This design was run with modified .lib files in place of the original ASAP7 PDK's. Gate delays, capacitances and power were changed (see the excerpt below), so these are not the results of the original ASAP7. The PDK's .lef, .gds and wire RC files are unchanged.

--- config.mk ---
export PLATFORM = asap7
export DESIGN_NAME = hp_burst_engine
export DESIGN_NICKNAME = d
export VERILOG_FILES = /design/src/rtl/hp_burst_engine.sv
export SDC_FILE = /design/constraint.sdc
export NUM_CORES = 1
export LEC_CHECK = 0
export BUFFER_PORTS_ARGS = -buffer_cell BUFx4_ASAP7_75t_R
export CAP_MARGIN = 20
export CORE_MARGIN = 2
export CORE_UTILIZATION = 58
export CORNER = WC
export DETAILED_ROUTE_END_ITERATION = 10
export PLACE_DENSITY_LB_ADDON = 0.3
export SLEW_MARGIN = 15
export SYNTH_ARGS = -nofsm -noshare
export SYNTH_HDL_FRONTEND = slang
export SYNTH_SLANG_ARGS = --single-unit
export TNS_END_PERCENT = 10
export WC_NLDM_LIB_FILES = /design/modified/asap7sc7p5t_AO_RVT_SS_nldm_211120.lib /design/modified/asap7sc7p5t_INVBUF_RVT_SS_nldm_220122.lib /design/modified/asap7sc7p5t_OA_RVT_SS_nldm_211120.lib /design/modified/asap7sc7p5t_SIMPLE_RVT_SS_nldm_211120.lib /design/modified/asap7sc7p5t_SEQ_RVT_SS_nldm_220123.lib
--- constraint.sdc ---
# times in ps, capacitances in fF
create_clock -name clk -period 1050 [get_ports clk]
set_input_delay 157.5 -clock clk [delete_from_list [all_inputs] [get_ports clk]]
set_output_delay 157.5 -clock clk [all_outputs]
set_load 5 [all_outputs]
--- src/rtl/hp_burst_engine.sv ---
// AXI4 HP-port burst sequencer: fills [start_addr, end_addr) with an arithmetic
// sequence (write mode) or reads it back into a 32-bit checksum (read mode).
`timescale 1ns/1ps
module hp_burst_engine #(
    parameter int HP_ADDR_WIDTH = 48,
    parameter int HP_DATA_WIDTH = 128,
    parameter int MAX_BURST     = 16
) (
    input  logic                       clk,
    input  logic                       rstn,
    input  logic                       start,
    input  logic                       abort,
    input  logic [63:0]                start_addr,
    input  logic [63:0]                end_addr,
    input  logic [HP_DATA_WIDTH-1:0]   start_value,
    input  logic [HP_DATA_WIDTH-1:0]   value_stride,
    input  logic                       benchmode,
    output logic                       busy,
    output logic                       done,
    output logic                       error,
    output logic [31:0]                checksum,
    output logic [HP_ADDR_WIDTH-1:0]   hp_awaddr,
    output logic [7:0]                 hp_awlen,
    output logic [2:0]                 hp_awsize,
    output logic [1:0]                 hp_awburst,
    output logic                       hp_awvalid,
    input  logic                       hp_awready,
    output logic [HP_DATA_WIDTH-1:0]   hp_wdata,
    output logic [HP_DATA_WIDTH/8-1:0] hp_wstrb,
    output logic                       hp_wlast,
    output logic                       hp_wvalid,
    input  logic                       hp_wready,
    input  logic [1:0]                 hp_bresp,
    input  logic                       hp_bvalid,
    output logic                       hp_bready,
    output logic [HP_ADDR_WIDTH-1:0]   hp_araddr,
    output logic [7:0]                 hp_arlen,
    output logic [2:0]                 hp_arsize,
    output logic [1:0]                 hp_arburst,
    output logic                       hp_arvalid,
    input  logic                       hp_arready,
    input  logic [HP_DATA_WIDTH-1:0]   hp_rdata,
    input  logic [1:0]                 hp_rresp,
    input  logic                       hp_rlast,
    input  logic                       hp_rvalid,
    output logic                       hp_rready
);
    localparam int BW  = HP_ADDR_WIDTH - 4;
    localparam int NDW = HP_DATA_WIDTH / 32;

    typedef enum logic [2:0] {
        S_IDLE, S_CALC, S_ADDR, S_WDATA, S_WRESP, S_RDATA, S_DONE
    } state_t;

    state_t                     r_state, w_next;
    logic [BW-1:0]              r_cur, r_last;
    logic [8:0]                 r_len, r_beat;
    logic [HP_DATA_WIDTH-1:0]   r_val, r_stride;
    logic                       r_mode, r_abort, r_error;
    logic [31:0]                r_checksum;

    logic [BW-1:0]              w_diff;
    logic [8:0]                 w_rem, w_to4k, w_len;
    logic [31:0]                w_dw_sum;
    logic                       w_wlast;
    logic                       w_unused_bits;

    assign w_unused_bits = ^{start_addr[63:HP_ADDR_WIDTH], start_addr[3:0],
                             end_addr[63:HP_ADDR_WIDTH], end_addr[3:0]};

    // Burst length: min of MAX_BURST, beats remaining, beats to the 4 KB page end.
    assign w_diff = r_last - r_cur;
    assign w_rem  = (w_diff > BW'(256)) ? 9'd256 : w_diff[8:0];
    assign w_to4k = 9'd256 - {1'b0, r_cur[7:0]};
    always_comb begin
        w_len = 9'(MAX_BURST);
        if (w_rem < w_len)  w_len = w_rem;
        if (w_to4k < w_len) w_len = w_to4k;
    end

    always_comb begin
        w_dw_sum = '0;
        for (int i = 0; i < NDW; i++) w_dw_sum = w_dw_sum + hp_rdata[32*i +: 32];
    end

    assign w_wlast    = (r_beat == r_len - 9'd1);
    assign hp_awaddr  = {r_cur, 4'b0000};
    assign hp_araddr  = {r_cur, 4'b0000};
    assign hp_awlen   = 8'(r_len - 9'd1);
    assign hp_arlen   = 8'(r_len - 9'd1);
    assign hp_awsize  = 3'd4;
    assign hp_arsize  = 3'd4;
    assign hp_awburst = 2'b01;
    assign hp_arburst = 2'b01;
    assign hp_wstrb   = '1;
    assign hp_wdata   = r_val;
    assign hp_wlast   = w_wlast;
    assign error      = r_error;
    assign checksum   = r_checksum;

    always_comb begin
        w_next     = r_state;
        busy       = 1'b1;
        done       = 1'b0;
        hp_awvalid = 1'b0;
        hp_arvalid = 1'b0;
        hp_wvalid  = 1'b0;
        hp_bready  = 1'b0;
        hp_rready  = 1'b0;
        case (r_state)
            S_IDLE: begin
                busy = 1'b0;
                if (start) w_next = S_CALC;
            end
            S_CALC: w_next = (r_cur >= r_last || r_abort || abort) ? S_DONE : S_ADDR;
            S_ADDR: begin
                hp_awvalid = !r_mode;
                hp_arvalid = r_mode;
                if (r_mode ? hp_arready : hp_awready) w_next = r_mode ? S_RDATA : S_WDATA;
            end
            S_WDATA: begin
                hp_wvalid = 1'b1;
                if (hp_wready && w_wlast) w_next = S_WRESP;
            end
            S_WRESP: begin
                hp_bready = 1'b1;
                if (hp_bvalid) w_next = S_CALC;
            end
            S_RDATA: begin
                hp_rready = 1'b1;
                if (hp_rvalid && hp_rlast) w_next = S_CALC;
            end
            S_DONE: begin
                busy   = 1'b0;
                done   = 1'b1;
                w_next = S_IDLE;
            end
            default: w_next = S_IDLE;
        endcase
    end

    always_ff @(posedge clk or negedge rstn) begin
        if (!rstn) begin
            r_state    <= S_IDLE;
            r_cur      <= '0;
            r_last     <= '0;
            r_len      <= 9'd1;
            r_beat     <= '0;
            r_val      <= '0;
            r_stride   <= '0;
            r_mode     <= 1'b0;
            r_abort    <= 1'b0;
            r_error    <= 1'b0;
            r_checksum <= '0;
        end else begin
            r_state <= w_next;
            if (r_state != S_IDLE && abort) r_abort <= 1'b1;
            case (r_state)
                S_IDLE: if (start) begin
                    r_cur      <= start_addr[HP_ADDR_WIDTH-1:4];
                    r_last     <= end_addr[HP_ADDR_WIDTH-1:4];
                    r_val      <= start_value;
                    r_stride   <= value_stride;
                    r_mode     <= benchmode;
                    r_abort    <= 1'b0;
                    r_error    <= 1'b0;
                    r_checksum <= '0;
                end
                S_CALC: begin
                    r_len  <= w_len;
                    r_beat <= '0;
                end
                S_WDATA: if (hp_wready) begin
                    r_val  <= r_val + r_stride;
                    r_beat <= r_beat + 9'd1;
                end
                S_WRESP: if (hp_bvalid) begin
                    r_error <= r_error | (hp_bresp != 2'b00);
                    r_cur   <= r_cur + BW'(r_len);
                end
                S_RDATA: if (hp_rvalid) begin
                    r_checksum <= r_checksum + w_dw_sum;
                    r_error    <= r_error | (hp_rresp != 2'b00);
                    if (hp_rlast) r_cur <= r_cur + BW'(r_len);
                end
                default: ;
            endcase
        end
    end
endmodule

--- asap7_excerpts/config.mk ---
# From asap7/config.mk (excerpt)
# The design's config.mk overrides what is set with ?=.
export DONT_USE_CELLS          = *x1p*_ASAP7* *xp*_ASAP7*
export DONT_USE_CELLS          += SDF* ICG*
export IO_PLACER_H             ?= M4
export IO_PLACER_V             ?= M5
export MIN_ROUTING_LAYER       ?= M2
export MIN_CLK_ROUTING_LAYER   ?= M4
export MAX_ROUTING_LAYER       ?= M7
--- asap7_excerpts/tech.lef ---
# From asap7/lef/asap7_tech_1x_201209.lef (excerpt)
LAYER M2
  TYPE ROUTING ;
  DIRECTION HORIZONTAL ;
  WIDTH 0.018 ;
  PITCH 0.045 0.036 ;
END M2
LAYER M3
  TYPE ROUTING ;
  DIRECTION VERTICAL ;
  PITCH 0.036 ;
  WIDTH 0.018 ;
END M3
LAYER M4
  TYPE ROUTING ;
  DIRECTION HORIZONTAL ;
  PITCH 0.048 ;
  WIDTH 0.024 ;
END M4
LAYER M5
  TYPE ROUTING ;
  DIRECTION VERTICAL ;
  PITCH 0.048 ;
  WIDTH 0.024 ;
END M5
LAYER M6
  TYPE ROUTING ;
  DIRECTION HORIZONTAL ;
  PITCH 0.064 ;
  WIDTH 0.032 ;
END M6
LAYER M7
  TYPE ROUTING ;
  DIRECTION VERTICAL ;
  PITCH 0.064 ;
  WIDTH 0.032 ;
  TYPE ROUTING ;
  DIRECTION VERTICAL ;
END M7
# From asap7/lef/asap7sc7p5t_28_R_1x_220121a.lef (excerpt)
SITE asap7sc7p5t
  CLASS CORE ;
  SIZE 0.054 BY 0.270 ;
END asap7sc7p5t
--- asap7_excerpts/setRC.tcl ---
# From asap7/setRC.tcl (excerpt)
# Resistance in kohm and capacitance in fF, per um of wire. Final timing uses extracted values instead.
set_layer_rc -layer M2 -resistance 4.62311E-02 -capacitance 1.84542E-01
set_layer_rc -layer M3 -resistance 3.63251E-02 -capacitance 1.53955E-01
set_layer_rc -layer M4 -resistance 2.03083E-02 -capacitance 1.89434E-01
set_layer_rc -layer M5 -resistance 1.93005E-02 -capacitance 1.71593E-01
set_layer_rc -layer M6 -resistance 1.18619E-02 -capacitance 1.76146E-01
set_layer_rc -layer M7 -resistance 1.25311E-02 -capacitance 1.47030E-01
set_wire_rc -signal -resistance 3.23151E-02 -capacitance 1.73323E-01
set_wire_rc -clock -resistance 5.13971E-02 -capacitance 1.44549E-01
--- asap7_excerpts/modified/cells.lib ---
/* modified .lib: these are not the original PDK's values */
/* An excerpt, not the whole library; the values are the modified ones that the flow read. It holds,
   for a selection of cell families, the type with the most instances after synthesis of the first
   run. Some cells of the worst setup path after synthesis of the first run are included. Some of
   that path's arcs have their delay table, with only the index points near the path's slews and
   loads. Of an arc's conditions, only those that set its delay on the path are kept. Further tables
   are examples, with their first few index points only. All files have the units and conditions of
   the first. Other cells, attributes and tables are omitted. */
/* /design/modified/asap7sc7p5t_AO_RVT_SS_nldm_211120.lib (modified) */
library (asap7sc7p5t_AO_RVT_SS_nldm_211120) {
  delay_model : table_lookup;
  capacitive_load_unit (1,ff);
  leakage_power_unit : "1pW";
  time_unit : "1ps";
  voltage_unit : "1V";
  nom_voltage : 0.63;
  lu_table_template (delay_template_7x7_x1) {
    variable_1 : input_net_transition;
    variable_2 : total_output_net_capacitance;
  }
  power_lut_template (power_template_7x7_x1) {
    variable_1 : input_transition_time;
    variable_2 : total_output_net_capacitance;
  }
  cell (AO21x1_ASAP7_75t_R) {
    area : 0.08748;
    leakage_power () {
      value : 3414.52;
    }
    pin (Y) {
      direction : output;
      function : "(A1 * A2) + (B)";
      internal_power () {
        related_pin : "B";
        when : "(!A1 * !A2)";
        rise_power (power_template_7x7_x1) {
          index_1 ("5, 10, 20");
          index_2 ("0.72, 1.44");
          values ( \
            "0.163483, 0.168846", \
            "0.158748, 0.164318", \
            "0.150041, 0.15497" \
          );
        }
      }
    }
    pin (A1) {
      direction : input;
      capacitance : 0.535086;
    }
    pin (A2) {
      direction : input;
      capacitance : 0.549382;
    }
    pin (B) {
      direction : input;
      capacitance : 0.550307;
    }
  }
  cell (AO22x1_ASAP7_75t_R) {
    area : 0.13122;
    pin (Y) {
      direction : output;
      function : "(A1 * A2) + (B1 * B2)";
      timing () {
        related_pin : "A2";
        timing_sense : positive_unate;
        timing_type : combinational;
        when : "(A1 * !B1 * B2)";
        cell_rise (delay_template_7x7_x1) {
          index_1 ("20, 40");
          index_2 ("0.72, 1.44");
          values ( \
            "26.5147, 30.7247", \
            "31.3219, 35.5419" \
          );
        }
      }
    }
    pin (A1) {
      direction : input;
      capacitance : 0.361312;
    }
    pin (A2) {
      direction : input;
      capacitance : 0.395906;
    }
    pin (B1) {
      direction : input;
      capacitance : 0.384602;
    }
    pin (B2) {
      direction : input;
      capacitance : 0.411196;
    }
  }
}
/* /design/modified/asap7sc7p5t_INVBUF_RVT_SS_nldm_220122.lib (modified) */
library (asap7sc7p5t_INVBUF_RVT_SS_nldm_211120) {
  lu_table_template (delay_template_7x7_x1) {
    variable_1 : input_net_transition;
    variable_2 : total_output_net_capacitance;
  }
  cell (BUFx2_ASAP7_75t_R) {
    area : 0.0729;
    leakage_power () {
      value : 5563.41;
    }
    pin (Y) {
      direction : output;
      function : "A";
      timing () {
        related_pin : "A";
        timing_sense : positive_unate;
        timing_type : combinational;
        cell_fall (delay_template_7x7_x1) {
          index_1 ("5, 10, 20, 40, 80, 160");
          index_2 ("1.44, 2.88, 5.76, 11.52");
          values ( \
            "20.4907, 23.9296, 29.7753, 40.477", \
            "21.7132, 25.1411, 30.995, 41.7076", \
            "24.3892, 27.8292, 33.6753, 44.4068", \
            "29.592, 33.0377, 38.8606, 49.4808", \
            "37.8037, 41.4777, 47.5247, 58.3145", \
            "48.5401, 52.6079, 58.9719, 70.0396" \
          );
        }
      }
    }
    pin (A) {
      direction : input;
      capacitance : 0.5065;
    }
  }
  cell (INVx1_ASAP7_75t_R) {
    area : 0.04374;
    leakage_power () {
      value : 1053.67;
    }
    pin (Y) {
      direction : output;
      function : "!A";
      timing () {
        related_pin : "A";
        timing_sense : negative_unate;
        timing_type : combinational;
        cell_rise (delay_template_7x7_x1) {
          index_1 ("10, 20, 40");
          index_2 ("0.72, 1.44");
          values ( \
            "8.3109, 11.6618", \
            "10.7991, 14.2204", \
            "14.3191, 19.0466" \
          );
        }
      }
    }
    pin (A) {
      direction : input;
      capacitance : 0.729245;
    }
  }
}
/* /design/modified/asap7sc7p5t_OA_RVT_SS_nldm_211120.lib (modified) */
library (asap7sc7p5t_OA_RVT_SS_nldm_211120) {
  lu_table_template (delay_template_7x7_x1) {
    variable_1 : input_net_transition;
    variable_2 : total_output_net_capacitance;
  }
  cell (OAI21x1_ASAP7_75t_R) {
    area : 0.11664;
    leakage_power () {
      value : 3684.78;
    }
    pin (Y) {
      direction : output;
      function : "(!A1 * !A2) + (!B)";
    }
    pin (A1) {
      direction : input;
      capacitance : 0.884286;
    }
    pin (A2) {
      direction : input;
      capacitance : 0.751956;
    }
    pin (B) {
      direction : input;
      capacitance : 1.0041;
    }
  }
  cell (OAI22x1_ASAP7_75t_R) {
    area : 0.1458;
    pin (Y) {
      direction : output;
      function : "(!A1 * !A2) + (!B1 * !B2)";
      timing () {
        related_pin : "B1";
        timing_sense : negative_unate;
        timing_type : combinational;
        when : "(A1 * A2 * !B2)";
        cell_rise (delay_template_7x7_x1) {
          index_1 ("5, 10, 20");
          index_2 ("0.72, 1.44, 2.88");
          values ( \
            "17.0205, 21.4946, 30.394", \
            "18.3169, 22.8083, 31.7215", \
            "20.7758, 25.265, 34.2371" \
          );
        }
      }
    }
    pin (A1) {
      direction : input;
      capacitance : 0.848281;
    }
    pin (A2) {
      direction : input;
      capacitance : 0.967319;
    }
    pin (B1) {
      direction : input;
      capacitance : 0.77415;
    }
    pin (B2) {
      direction : input;
      capacitance : 0.893084;
    }
  }
}
/* /design/modified/asap7sc7p5t_SIMPLE_RVT_SS_nldm_211120.lib (modified) */
library (asap7sc7p5t_SIMPLE_RVT_SS_nldm_211120) {
  lu_table_template (delay_template_7x7_x1) {
    variable_1 : input_net_transition;
    variable_2 : total_output_net_capacitance;
  }
  power_lut_template (power_template_7x7_x1) {
    variable_1 : input_transition_time;
    variable_2 : total_output_net_capacitance;
  }
  cell (AND2x2_ASAP7_75t_R) {
    area : 0.08748;
    leakage_power () {
      value : 6075.26;
    }
    pin (Y) {
      direction : output;
      function : "(A * B)";
      timing () {
        related_pin : "A";
        timing_sense : positive_unate;
        timing_type : combinational;
        cell_rise (delay_template_7x7_x1) {
          index_1 ("5, 10");
          index_2 ("1.44, 2.88");
          values ( \
            "25.2151, 30.271", \
            "26.4858, 31.5392" \
          );
        }
      }
    }
    pin (A) {
      direction : input;
      capacitance : 0.456446;
    }
    pin (B) {
      direction : input;
      capacitance : 0.500196;
    }
  }
  cell (FAx1_ASAP7_75t_R) {
    area : 0.20412;
    pin (CON) {
      direction : output;
      function : "(!A * !B) + (!A * !CI) + (!B * !CI)";
      timing () {
        related_pin : "CI";
        timing_sense : negative_unate;
        timing_type : combinational;
        when : "(A * !B)";
        cell_fall (delay_template_7x7_x1) {
          index_1 ("20, 40");
          index_2 ("1.44, 2.88, 5.76");
          values ( \
            "17.879, 25.2332, 39.726", \
            "21.8073, 28.9905, 43.6917" \
          );
        }
      }
    }
    pin (SN) {
      direction : output;
      function : "(A * B * !CI) + (A * !B * CI) + (!A * B * CI) + (!A * !B * !CI)";
    }
    pin (A) {
      direction : input;
      capacitance : 1.66461;
    }
    pin (B) {
      direction : input;
      capacitance : 1.82137;
    }
    pin (CI) {
      direction : input;
      capacitance : 1.38214;
    }
  }
  cell (MAJx2_ASAP7_75t_R) {
    area : 0.13122;
    leakage_power () {
      value : 4035.98;
    }
    pin (Y) {
      direction : output;
      function : "(A * B) + (A * C) + (B * C)";
    }
    pin (A) {
      direction : input;
      capacitance : 0.550321;
    }
    pin (B) {
      direction : input;
      capacitance : 1.03577;
    }
    pin (C) {
      direction : input;
      capacitance : 0.873795;
    }
  }
  cell (NAND2x1_ASAP7_75t_R) {
    area : 0.08748;
    leakage_power () {
      value : 1631.84;
    }
    pin (Y) {
      direction : output;
      function : "(!A) + (!B)";
      timing () {
        related_pin : "A";
        timing_sense : negative_unate;
        timing_type : combinational;
        cell_rise (delay_template_7x7_x1) {
          index_1 ("5, 10");
          index_2 ("0.72, 1.44, 2.88");
          values ( \
            "11.926, 15.7076, 23.1114", \
            "13.236, 17.05, 24.4845" \
          );
        }
      }
    }
    pin (A) {
      direction : input;
      capacitance : 1.12838;
    }
    pin (B) {
      direction : input;
      capacitance : 1.12782;
    }
  }
  cell (NOR2x1_ASAP7_75t_R) {
    area : 0.08748;
    leakage_power () {
      value : 2123.47;
    }
    pin (Y) {
      direction : output;
      function : "(!A * !B)";
      timing () {
        related_pin : "A";
        timing_sense : negative_unate;
        timing_type : combinational;
        cell_rise (delay_template_7x7_x1) {
          index_1 ("10, 20, 40, 80");
          index_2 ("0.72, 1.44, 2.88");
          values ( \
            "11.8384, 15.3987, 22.4184", \
            "13.9857, 17.5726, 24.635", \
            "16.9447, 21.2105, 28.6305", \
            "20.4107, 25.8235, 34.7017" \
          );
        }
      }
    }
    pin (A) {
      direction : input;
      capacitance : 0.902597;
    }
    pin (B) {
      direction : input;
      capacitance : 0.917428;
    }
  }
  cell (OR3x1_ASAP7_75t_R) {
    area : 0.08748;
    leakage_power () {
      value : 2018.92;
    }
    pin (Y) {
      direction : output;
      function : "(A) + (B) + (C)";
    }
    pin (A) {
      direction : input;
      capacitance : 0.499753;
    }
    pin (B) {
      direction : input;
      capacitance : 0.464922;
    }
    pin (C) {
      direction : input;
      capacitance : 0.465396;
    }
  }
  cell (OR4x1_ASAP7_75t_R) {
    area : 0.10206;
    pin (Y) {
      direction : output;
      function : "(A) + (B) + (C) + (D)";
      timing () {
        related_pin : "D";
        timing_sense : positive_unate;
        timing_type : combinational;
        cell_fall (delay_template_7x7_x1) {
          index_1 ("20, 40");
          index_2 ("0.72, 1.44, 2.88");
          values ( \
            "57.3168, 63.382, 73.0733", \
            "60.3761, 66.4484, 76.1321" \
          );
        }
      }
    }
    pin (A) {
      direction : input;
      capacitance : 0.504129;
    }
    pin (B) {
      direction : input;
      capacitance : 0.463991;
    }
    pin (C) {
      direction : input;
      capacitance : 0.460326;
    }
    pin (D) {
      direction : input;
      capacitance : 0.477701;
    }
  }
  cell (TIEHIx1_ASAP7_75t_R) {
    area : 0.04374;
    leakage_power () {
      value : 1.73792;
    }
    pin (H) {
      direction : output;
      function : "1";
    }
  }
  cell (XOR2x2_ASAP7_75t_R) {
    area : 0.16038;
    leakage_power () {
      value : 6089.33;
    }
    pin (Y) {
      direction : output;
      function : "(A * !B) + (!A * B)";
      timing () {
        related_pin : "A";
        timing_sense : positive_unate;
        timing_type : combinational;
        when : "!B";
        cell_rise (delay_template_7x7_x1) {
          index_1 ("5, 10, 20");
          index_2 ("1.44, 2.88, 5.76");
          values ( \
            "27.8611, 33.0108, 41.8836", \
            "29.0896, 34.2283, 43.0949", \
            "31.2059, 36.3444, 45.1967" \
          );
        }
      }
      internal_power () {
        related_pin : "B";
        when : "!A";
        rise_power (power_template_7x7_x1) {
          index_1 ("5, 10, 20");
          index_2 ("1.44, 2.88, 5.76");
          values ( \
            "0.261417, 0.269413, 0.278399", \
            "0.259812, 0.267486, 0.276545", \
            "0.257643, 0.265011, 0.273898" \
          );
        }
      }
    }
    pin (A) {
      direction : input;
      capacitance : 1.08449;
    }
    pin (B) {
      direction : input;
      capacitance : 1.15348;
    }
  }
}
/* /design/modified/asap7sc7p5t_SEQ_RVT_SS_nldm_220123.lib (modified) */
library (asap7sc7p5t_SEQ_RVT_SS_nldm_220123) {
  lu_table_template (delay_template_7x7) {
    variable_1 : input_net_transition;
    variable_2 : total_output_net_capacitance;
  }
  power_lut_template (passive_power_template_7x1) {
    variable_1 : input_transition_time;
  }
  cell (DFFASRHQNx1_ASAP7_75t_R) {
    area : 0.37908;
    leakage_power () {
      value : 5726.28;
    }
    pin (QN) {
      direction : output;
      function : "IQN";
      timing () {
        related_pin : "CLK";
        timing_sense : non_unate;
        timing_type : rising_edge;
        cell_fall (delay_template_7x7) {
          index_1 ("5, 10");
          index_2 ("5.76, 11.52");
          values ( \
            "107.022, 135.115", \
            "108.606, 136.73" \
          );
        }
      }
    }
    pin (CLK) {
      direction : input;
      capacitance : 0.546817;
      internal_power () {
        when : "(!D * !RESETN * !SETN * !QN)";
        rise_power (passive_power_template_7x1) {
          index_1 ("5, 10, 20");
          values ( \
            "0.280194, 0.278119, 0.274832" \
          );
        }
      }
    }
    pin (D) {
      direction : input;
      capacitance : 0.665042;
    }
    pin (RESETN) {
      direction : input;
      capacitance : 0.887072;
    }
    pin (SETN) {
      direction : input;
      capacitance : 1.29328;
    }
    ff (IQN,IQNN) {
      clear : "!SETN";
      clocked_on : "CLK";
      next_state : "!D";
      preset : "!RESETN";
    }
  }
}
(results with the modified .lib)
# --- Use of the excerpt's cells after synthesis of the first run ---
synth_cell_usage:
  columns: ["cell_type", "n", "area_um2"]
  rows:
  - ["AO21x1", 563, 49.251]
  - ["INVx1", 522, 22.832]
  - ["BUFx2", 431, 31.420]
  - ["DFFASRHQNx1", 396, 150.116]
  - ["AND2x2", 339, 29.656]
  - ["XOR2x2", 235, 37.689]
  - ["MAJx2", 205, 26.900]
  - ["OAI21x1", 190, 22.162]
  - ["NAND2x1", 185, 16.184]
  - ["NOR2x1", 181, 15.834]
  - ["OR3x1", 177, 15.484]
  - ["FAx1", 97, 19.800]
  - ["OAI22x1", 59, 8.602]
  - ["AO22x1", 38, 4.986]
  - ["OR4x1", 34, 3.470]
  - ["TIEHIx1", 1, 0.044]
  - ["types not in the excerpt (25)", 1138, 138.554]
  - ["total", 4791, 592.983]

# --- Worst setup path after synthesis of the first run, arc by arc ---
# OpenSTA, ideal clock, no wires.
synth_launch:
  path_kind: "register to register"
  launch_clk_at_ps: 0.0
synth_arcs:
  columns: ["cell_type", "pins", "edges", "in_slew_ps", "load_fF", "arc_delay_ps", "out_arrival_ps"]
  rows:
  - ["DFFASRHQNx1", "CLK->QN", "rise->fall", 0.0, 6.01, 106.7, 106.7]
  - ["BUFx2", "A->Y", "fall->fall", 76.8, 4.83, 44.9, 151.5]
  - ["NOR2x1", "A->Y", "fall->rise", 24.4, 1.38, 18.1, 169.6]
  - ["FAx1", "CI->CON", "rise->fall", 22.7, 1.60, 19.2, 188.8]
  - ["INVx1", "A->Y", "fall->rise", 34.6, 1.38, 17.4, 206.2]
  - ["FAx1", "CI->CON", "rise->fall", 20.7, 2.02, 21.0, 227.1]
  - ["MAJx2", "C->Y", "fall->fall", 38.5, 0.87, 27.6, 254.7]
  - ["MAJx2", "C->Y", "fall->fall", 9.3, 2.80, 27.1, 281.9]
  - ["OR5x1", "C->Y", "fall->fall", 14.8, 1.92, 76.8, 358.6]
  - ["OR4x1", "C->Y", "fall->fall", 37.9, 0.51, 57.5, 416.1]
  - ["BUFx2", "A->Y", "fall->fall", 19.8, 4.30, 30.7, 446.8]
  - ["OR4x1", "C->Y", "fall->fall", 21.1, 2.75, 71.4, 518.2]
  - ["OR5x1", "D->Y", "fall->fall", 41.8, 2.67, 89.1, 607.4]
  - ["OR3x1", "B->Y", "fall->fall", 45.2, 1.93, 57.2, 664.6]
  - ["OR4x1", "D->Y", "fall->fall", 29.8, 2.28, 70.5, 735.1]
  - ["OR3x1", "C->Y", "fall->fall", 37.2, 1.74, 54.6, 789.7]
  - ["OR3x1", "C->Y", "fall->fall", 28.7, 0.99, 48.0, 837.6]
  - ["OR2x2", "B->Y", "fall->fall", 21.7, 1.22, 37.0, 874.6]
  - ["OAI22x1", "B1->Y", "fall->rise", 15.9, 0.39, 17.7, 892.4]
  - ["AO22x1", "A2->Y", "rise->rise", 33.9, 0.67, 29.5, 921.9]
synth_capture:
  arrival_time_ps: 921.9
  t_required_ps: 1020.2
  slack_ps: 98.3

(results with the modified .lib)
==> qor.txt, run 1 <==
Post-synthesis xor/xnor area fraction: 0.112
Wire per inst: 2.85 µm
Critical Path Sink: r_cur[43]
Worst Path Buf+Inv: 2
DR DRC count: 0
Clock root buffer: BUFx8
RSZ-0062 raised after global routing: no
Worst R2R Start: r_len[1]
Part of the cycle the worst path needs: 0.962
Crit path launch: r_len[1]
Slew at the pin closest to its max-slew limit: 275 ps
Cells after synthesis: 4,791
Die area: 1290 µm²
DIE HEIGHT: 36.0 µm
IO Pins: 834
Via/cell ratio: 8.12
Final Core Density: 0.677
Asr flop ratio synth: 1.00
CP max stage cell: DFFASRHQNx1
Outcome: finished, final reports clean
CP Class: flip-flop to flip-flop
Postcts setup bufs: 0
Hpwl dp: 13,700 µm
Fmax: 0.990 GHz
Complex-gate fraction of the synthesized area: 0.257
All-Layer GR Usage: 0.149
Share of the synthesized area in the top cell type: 0.253
Critical Path AT: 1081 ps
Crit path launch type: flip-flop
Clock transition at the registers of the reported paths: 20 ps
Cell count along the critical path: 17
Final Max Slew Viols: 0
CP max FO: 7
# setup viols final: 0
Max Cap Viol: 0
IO Port Bufs: 759
H-tree Lvls: 1
Largest family of logic cells by synthesized area: compound AO/OA/AOI/OAI gates
Final Hold Fails: 0
1st-iter DRT viols: 1,488
CP cell instances: INVx1 -> FAx1 -> INVx1 -> FAx1 -> MAJx2 -> MAJx2 -> OR5x1 -> OR4x1 -> OR4x1 -> OR5x1 -> OR3x1 -> OR4x1 -> OR3x1 -> OR3x1 -> OR2x2 -> OAI22x1 -> AO22x1
Crit end category: flip-flop
Simple-gate share of the synthesized area: 0.207
Critical Path RT: 1121 ps
Post-synthesis adder-cell area fraction: 0.0788
CORE AREA: 1010 µm²
Flop-to-flop setup slack: 40 ps
Pre-antenna DRT Iters: 5
Largest area contributor in the netlist: DFFASRHQNx1
Setup TNS: 0 ps
Crit-path max cell delay: 103 ps
Share of layout cells above drive strength 1: 0.394
First-pass GRT wire length: 24,900 µm
FF+latch count, synth: 396
CTS tree: built
Min cycle time layout: 1010 ps
Worst R2R End: r_cur[43]
CTS Buffer Depth: 3
Skew-Pair Late Insertion Delay: 113 ps
R2R depth: 17
Number of diodes: 0
Initial Util: 0.588
# nets final: 6,234
Avg Inst Size Synth: 0.124 µm²
Grt total ovfl: 0
Area Overhead vs Synth: 15.0%
Worst Hold Class: input port to async pin
Post-DRT Antenna Nets: 0
Critical path's top delay family: simple AND/OR/NAND/NOR gates
Gp weighted congestion: 0.631
Seq/Total Area, Yosys: 0.253
Rel. slew slack: 0.139
Final WL: 16,800 µm
Synth cell types: 41
PostCTS Resize Cnt: 0
Largest net degree at the start of global routing: 90
Mapped Area: 593 µm²
Num CTS Buffers: 27
Number of global-route vias before repair: 42,700
Most frequent cells in the layout: BUFx4, AO21x1, INVx1
YS warnings: 1
Hold buffers post-CTS: 0
Setup Skew: 14.5 ps
Vias: 48,100
Die width: 36.0 µm
Top post-synthesis cells by area: DFFASRHQNx1, AO21x1, XOR2x2
Commonest non-fill, non-tap cell in the layout: BUFx4
Clk sink count: 396
Core Rows: 117
Primary FF master, synth: DFFASRHQNx1
## area by class of cell
type                            count  area (µm²)
Clock inverter                      8       0.919
Tie cell                          430        18.8
Sequential cell                   396         150
Tap cell                          293        8.54
Timing Repair Buffer              794        81.2
Inverter                          522        22.9
Clock buffer                       38        11.1
Multi-Input combinational cell   3439         388
Fill cell                        5405         326
## registers in the layout (all words and copies together) (netlist names)
signal	count
r_cur	44
r_len	5
r_last	44
r_abort	1
hp_wdata	128
r_mode	1
error	1
checksum	32
r_stride	128
r_state	3
r_beat	9
## layer usage
metal,track usage,vias to the layer above,wire length [µm]
M6,0,0,16
M2,0.325,26300,5260
M5,0.0411,10,835
M1,-,17100,-
M7,0,-,0
M3,0.291,4012,7790
M4,0.0765,634,2940
## cells in the mapped netlist, types with 177 or more instances
library cell / instances
INVx1: 522
OR3x1: 177
BUFx2: 431
XNOR2x2: 178
AND3x1: 196
AO21x1: 563
NOR2x1: 181
AND2x2: 339
OAI21x1: 190
NAND2x1: 185
MAJx2: 205
DFFASRHQNx1: 396
XOR2x2: 235
## how the worst min path moves through the flow
stage	depth (start not counted)	end	slack [ps]
finish	1	checksum[26]	45
global route	1	checksum[26]	35
CTS	1	checksum[26]	43
detailed placement	1	checksum[26]	73
global placement	1	checksum[14]	72
floorplan	1	checksum[11]	70
## metrics by stage
stage	instance area [µm²]	instances	setup slack (ps)	hold WS [ps]
2_1_floorplan	612	5219	98.3	69.9
3_3_place_gp	670	5873	75.7	72.3
3_5_place_dp	670	5873	69.3	72.6
4_1_cts	682	5919	52.8	43.0
5_1_grt	682	5920	20.9	35.4
6_report	682	5920	40.1	44.9
## cell families after synthesis
logic type,Yosys count
adder cells (fa/ha/maj),302
flip-flops,396
XOR/XNOR,413
other,2
buffers and inverters,954
AND/OR/NAND/NOR,1368
AO/OA/AOI/OAI,1356
Power of run 1 is left out: the tool's default activity adds up to more than one toggle a clock period on the data nets, which glitch-free logic cannot reach.
==> inputs of run 2 (changes only) <==
--- a/config.mk
+++ b/config.mk
@@ -8,7 +8,7 @@
 export BUFFER_PORTS_ARGS = -buffer_cell BUFx4_ASAP7_75t_R
 export CAP_MARGIN = 20
 export CORE_MARGIN = 2
-export CORE_UTILIZATION = 58
+export CORE_UTILIZATION = 53
 export CORNER = WC
 export DETAILED_ROUTE_END_ITERATION = 10
 export PLACE_DENSITY_LB_ADDON = 0.3
==> constraint.sdc (replaced) <==
# times in ps, capacitances in fF
create_clock -name clk -period 860 [get_ports clk]
set_input_delay 129 -clock clk [delete_from_list [all_inputs] [get_ports clk]]
set_output_delay 129 -clock clk [all_outputs]
set_load 5 [all_outputs]
(results with the modified .lib)
==> run 2 against run 1 <==
Net effect:
- worst hold slack worse by 24 ps
- design area is 0.70% higher
- cell count grew 1.0%
- fmax up 20%
- flip-flop and latch count stayed put
- global-route usage is 0.66 points lower
- non-clock buffer count rose by 44
==> qor.txt, run 2 (same netlist as run 1, synthesis figures left out) <==
Grt total ovfl: 0
CP max FO: 6
Slew at the pin closest to its max-slew limit: 266 ps
Wire per inst: 2.91 µm
Commonest non-fill, non-tap cell in the layout: BUFx4
Area occupied by multi-input gates: 389 µm²
Outcome: finished, final reports clean
Post-DRT Antenna Nets: 0
CP Class: flip-flop to flip-flop
Part of the cycle the worst path needs: 0.983
Max Cap Viol: 0
Hold buffers post-CTS: 0
# nets final: 6,278
Min cycle time layout: 845 ps
All-Layer GR Usage: 0.143
Post-Layout Cell Count: 5,981
Crit path launch type: flip-flop
Die area: 1400 µm²
Clock transition at the registers of the reported paths: 18 ps
Num CTS Buffers: 27
CP max stage cell: DFFASRHQNx1
DR DRC count: 0
First-pass GRT wire length: 25,300 µm
Share of layout cells above drive strength 1: 0.399
CTS Buffer Depth: 3
Clock root buffer: BUFx8
Area Overhead vs Synth: 15.8%
Setup Skew: 14.6 ps
1st-iter DRT viols: 1,133
Core Rows: 123
Critical path's top delay family: simple AND/OR/NAND/NOR gates
Largest net degree at the start of global routing: 98
Final WL: 17,400 µm
CP cell instances: NOR2x2 -> FAx1 -> INVx1 -> FAx1 -> MAJx2 -> MAJx2 -> OR5x1 -> OR4x1 -> OR4x1 -> OR5x1 -> OR3x1 -> OR4x1 -> OR3x1 -> OR3x1 -> OR2x2 -> OAI22x1 -> AO22x1
Initial Util: 0.535
Number of diodes: 0
Hpwl dp: 14,100 µm
IO Pins: 834
Crit end category: flip-flop
Via/cell ratio: 8.09
Gp weighted congestion: 0.628
Skew-Pair Late Insertion Delay: 111 ps
Die width: 37.4 µm
Final Max Slew Viols: 0
Seq. cell area: 150 µm²
DIE HEIGHT: 37.4 µm
Cell count along the critical path: 17
Worst Path Buf+Inv: 1
Rel. slew slack: 0.168
Number of global-route vias before repair: 42,900
Critical Path AT: 918 ps
H-tree Lvls: 1
Worst Hold Class: input port to async pin
CORE AREA: 1110 µm²
CTS tree: built
FILL cells: 6,023
Clk sink count: 396
Critical Path RT: 933 ps
Vias: 48,400
Crit-path max cell delay: 90 ps
Post-Place Cells: 5,931
IO Port Bufs: 759
Final Hold Fails: 0
# setup viols final: 0
RSZ-0062 raised after global routing: no
Fmax: 1.18 GHz
Most frequent cells in the layout: BUFx4, AO21x1, INVx1
R2R depth: 17
Pre-antenna DRT Iters: 4
## run 2: metrics by stage
step | TNS [ps] | util | setup slack (ps) | hold WS, ps | instance area, µm²
floorplan | -223 | - | -70.7 | 69.9 | 612
finish | 0 | 0.620 | 14.9 | 20.7 | 687
detailed placement | 0 | 0.608 | 0.193 | 72.6 | 674
CTS | 0 | 0.619 | 7.97 | 15.6 | 686
global placement | 0 | 0.607 | 2.72 | 72.2 | 673
global route | 0 | 0.620 | 1.30 | 14.2 | 687
## run 2: worst reg2reg max path: stages (launching register included)
cell and delay [ps]:
DFFASRHQNx1 90, NOR2x2 18, FAx1 22, INVx1 17, FAx1 20, MAJx2 25
MAJx2 29, OR5x1 81, OR4x1 70, OR4x1 72, OR5x1 80, OR3x1 51
OR4x1 55, OR3x1 47, OR3x1 46, OR2x2 39, OAI22x1 19, AO22x1 32
## run 2: path summary, 6_finish.rpt
check	start	endpoint	slack (ps)
max	r_cur[0]	r_cur[43]	15
min	rstn	r_stride[93]	21
max reg2reg	r_cur[0]	r_cur[43]	15
min reg2reg	checksum[24]	checksum[24]	73
max in group asynchronous	rstn	checksum[8]	620
min in group clk	value_stride[91]	r_stride[91]	48
## run 2: area by class of cell
type / instances / share of cell area
Sequential cell: 396 / 0.219
Clock inverter: 5 / 0.000892
Timing Repair Buffer: 838 / 0.124
Tap cell: 308 / 0.0131
Multi-Input combinational cell: 3439 / 0.566
Inverter: 522 / 0.0333
Clock buffer: 43 / 0.0166
Tie cell: 430 / 0.0274
## run 2: timing repair
| action | 4_1_cts | 5_1_grt |
|---|---|---|
| setup endpoints to repair | 0 | 3 |
| setup buffers | 0 | 1 |
| gates resized for setup | 0 | 2 |
## run 2: layer usage
layer  routed length [µm]  vias up  GRT usage
M7                      0        -          0
M6                      7        0          0
M5                    855       10     0.0364
M4                   2790      618     0.0639
M3                   8080     3883      0.281
M2                   5660    26700      0.318
M1                      -    17200          -
Power of run 2 is left out for the same reason.
==> inputs of run 3 (changes only) <==
--- a/config.mk
+++ b/config.mk
@@ -10,6 +10,7 @@
 export CORE_MARGIN = 2
 export CORE_UTILIZATION = 53
 export CORNER = WC
+export CTS_BUF_LIST = BUFx2_ASAP7_75t_R BUFx4_ASAP7_75t_R BUFx8_ASAP7_75t_R
 export DETAILED_ROUTE_END_ITERATION = 10
 export PLACE_DENSITY_LB_ADDON = 0.3
 export SLEW_MARGIN = 15
==> constraint.sdc (replaced) <==
# times in ps, capacitances in fF
create_clock -name clk -period 860 [get_ports clk]
set_input_delay 0 -clock clk [delete_from_list [all_inputs] [get_ports clk]]
set_output_delay 0 -clock clk [all_outputs]
set_load 5 [all_outputs]
(results with the modified .lib)
==> run 3 against run 2 <==
Net effect:
- worst hold slack got worse by 16 ps
- largest cell class unchanged
- critical path depth increased by 2
- global-route usage increased by 1.9 points
==> qor.txt, run 3 (same netlist as run 1, synthesis figures left out) <==
Critical path's most frequent cell: OR4x1
Number of global-route vias before repair: 50,500
Clock root buffer: BUFx8
Leak Pwr: 19.7 µW
Worst Hold Class: input port to flip-flop
CP max FO: 6
Vias: 57,300
Post-DRT Antenna Nets: 0
Comb pwr share: 0.793
1st-iter DRT viols: 1,330
Initial Util: 0.535
RSZ-0062 raised after global routing: yes
Setup TNS: 0 ps
Area after DPL: 673 µm²
Critical Path RT: 931 ps
Worst IR Drop VDD: 4.72 mV
Via/cell ratio: 7.72
PnR Total Power: 9200 µW
CP max stage cell: DFFASRHQNx1
CTS tree: built
Wire length on M4: 3480 µm
Final Max Slew Viols: 0
Min cycle time layout: 853 ps
Post-route cell area: 792 µm²
Clock power share: 0.057
Area Overhead vs Synth: 33.6%
Most frequent cells in the layout: BUFx2, BUFx4, AO21x1
WL M2: 5990 µm
DR DRC count: 0
Hpwl dp: 14,200 µm
Worst R2R Start: r_len[0]
WHS: 5.02 ps
Critical Path AT: 924 ps
First-pass GRT wire length: 29,000 µm
Crit end category: flip-flop
Critical Path Sink: r_cur[41]
Crit path launch type: flip-flop
Fmax: 1.17 GHz
Sw Ratio: 0.362
IO Port Bufs: 759
Flop pwr share: 0.150
Outcome: finished, final reports clean
Slew at the pin closest to its max-slew limit: 277 ps
Commonest non-fill, non-tap cell in the layout: BUFx2
Num CTS Buffers: 59
Number of diodes: 0
All-Layer GR Usage: 0.162
IO Pins: 834
Max Cap Viol: 0
# nets final: 7,683
M3 wire length: 10,100 µm
Internal power: 5850 µW
Die area: 1400 µm²
Final WL: 20,700 µm
Skew-Pair Late Insertion Delay: 100 ps
Crit-path max cell delay: 90 ps
Rel. slew slack: 0.135
CP Class: flip-flop to flip-flop
Final Hold Fails: 0
Pre-antenna DRT Iters: 6
Gp weighted congestion: 0.624
DIE HEIGHT: 37.4 µm
Setup Skew: 8.45 ps
Crit path launch: r_len[0]
CTS Buffer Depth: 3
Clock transition at the registers of the reported paths: 18 ps
P_sw: 3330 µW
CP cell instances: NOR2x2 -> FAx1 -> INVx1 -> FAx1 -> MAJx2 -> MAJx2 -> OR5x1 -> OR4x1 -> OR4x1 -> OR5x1 -> OR3x1 -> OR4x1 -> OR3x1 -> BUFx2 -> INVx2 -> AND3x1 -> AO21x1 -> BUFx2 -> AO22x1
CORE AREA: 1110 µm²
Post-Layout Cell Count: 7,416
Pwr/cell area: 11,600 nW/µm²
Seq. cell area: 150 µm²
Flop-to-flop setup slack: 7 ps
Die width: 37.4 µm
H-tree Lvls: 2
R2R depth: 19
Largest net degree at the start of global routing: 104
Area occupied by multi-input gates: 389 µm²
Part of the cycle the worst path needs: 0.992
Clk sink count: 396
Post-Place Cells: 5,922
Core Rows: 123
Grt total ovfl: 0
# setup viols final: 0
Worst R2R End: r_cur[41]
FILL cells: 5,011
Share of layout cells above drive strength 1: 0.521
Wire per inst: 2.79 µm
-- run 3: cell types whose count changed in the layout (fill, tap and decap cells not counted), sizes merged --
cell     previous run  this run
BUF               881      2310
CKINVDC             1         0
INV               526       533
-- run 3: power by group through the flow --
stage / clock (µW) / combinational [µW] / sequential (µW)
2_1_floorplan: 0 / 6300 / 1120
3_3_place_gp: 0 / 6740 / 1370
3_5_place_dp: 0 / 6770 / 1370
4_1_cts: 515 / 7140 / 1360
5_1_grt: 535 / 7480 / 1390
6_report: 520 / 7300 / 1380
-- run 3: how the worst min path moves through the flow --
stage	end	slack [ps]	start	cells after the start
CTS	checksum[1]	-26	hp_rdata[97]	5
floorplan	r_len[0]	-37	rstn	0
global placement	hp_wdata[92]	15	rstn	1
finish	r_stride[89]	5	value_stride[89]	6
detailed placement	r_stride[93]	20	rstn	1
global route	r_abort	-0.5	abort	7
-- run 3: timing repair --
action                                  CTS  global route
setup buffers                             0            13
hold buffers                           1207           158
setup endpoints to repair                 0             7
endpoints found under the hold margin   469           123
-- run 3: layer usage --
metal | GRT usage | share of wire | vias to the layer above
M1 | - | - | 20100
M2 | 0.350 | 0.29 | 30600
M3 | 0.330 | 0.49 | 5758
M4 | 0.0628 | 0.17 | 880
M5 | 0.0480 | 0.055 | 18
M6 | 0 | 0.00082 | 2
M7 | 0 | 0.00014 | -
-- run 3: critical path: cells and delay by family (launching register included) --
family / cells / cell delay [ps]
AND/OR/NAND/NOR: 9 / 516
buffers and inverters: 4 / 77
adder cells (fa/ha/maj): 4 / 93
AO/OA/AOI/OAI: 2 / 44
flip-flops: 1 / 90
-- run 3: stage by stage --
stage | setup slack, ps | utilization
finish | 7.16 | 0.715
global route | -15.4 | 0.715
CTS | 5.69 | 0.702
detailed placement | 8.57 | 0.607
global placement | 20.0 | 0.607
floorplan | -70.7 | -
-- run 3: layout make-up --
class,instances,share of cell area
Multi-Input combinational cell,3439,0.490
Timing Repair Buffer,2211,0.235
Sequential cell,396,0.190
Inverter,522,0.0289
Tie cell,430,0.0237
Clock buffer,99,0.0199
Tap cell,308,0.0113
Clock inverter,11,0.000847
Power figures use the tool's default switching activity.
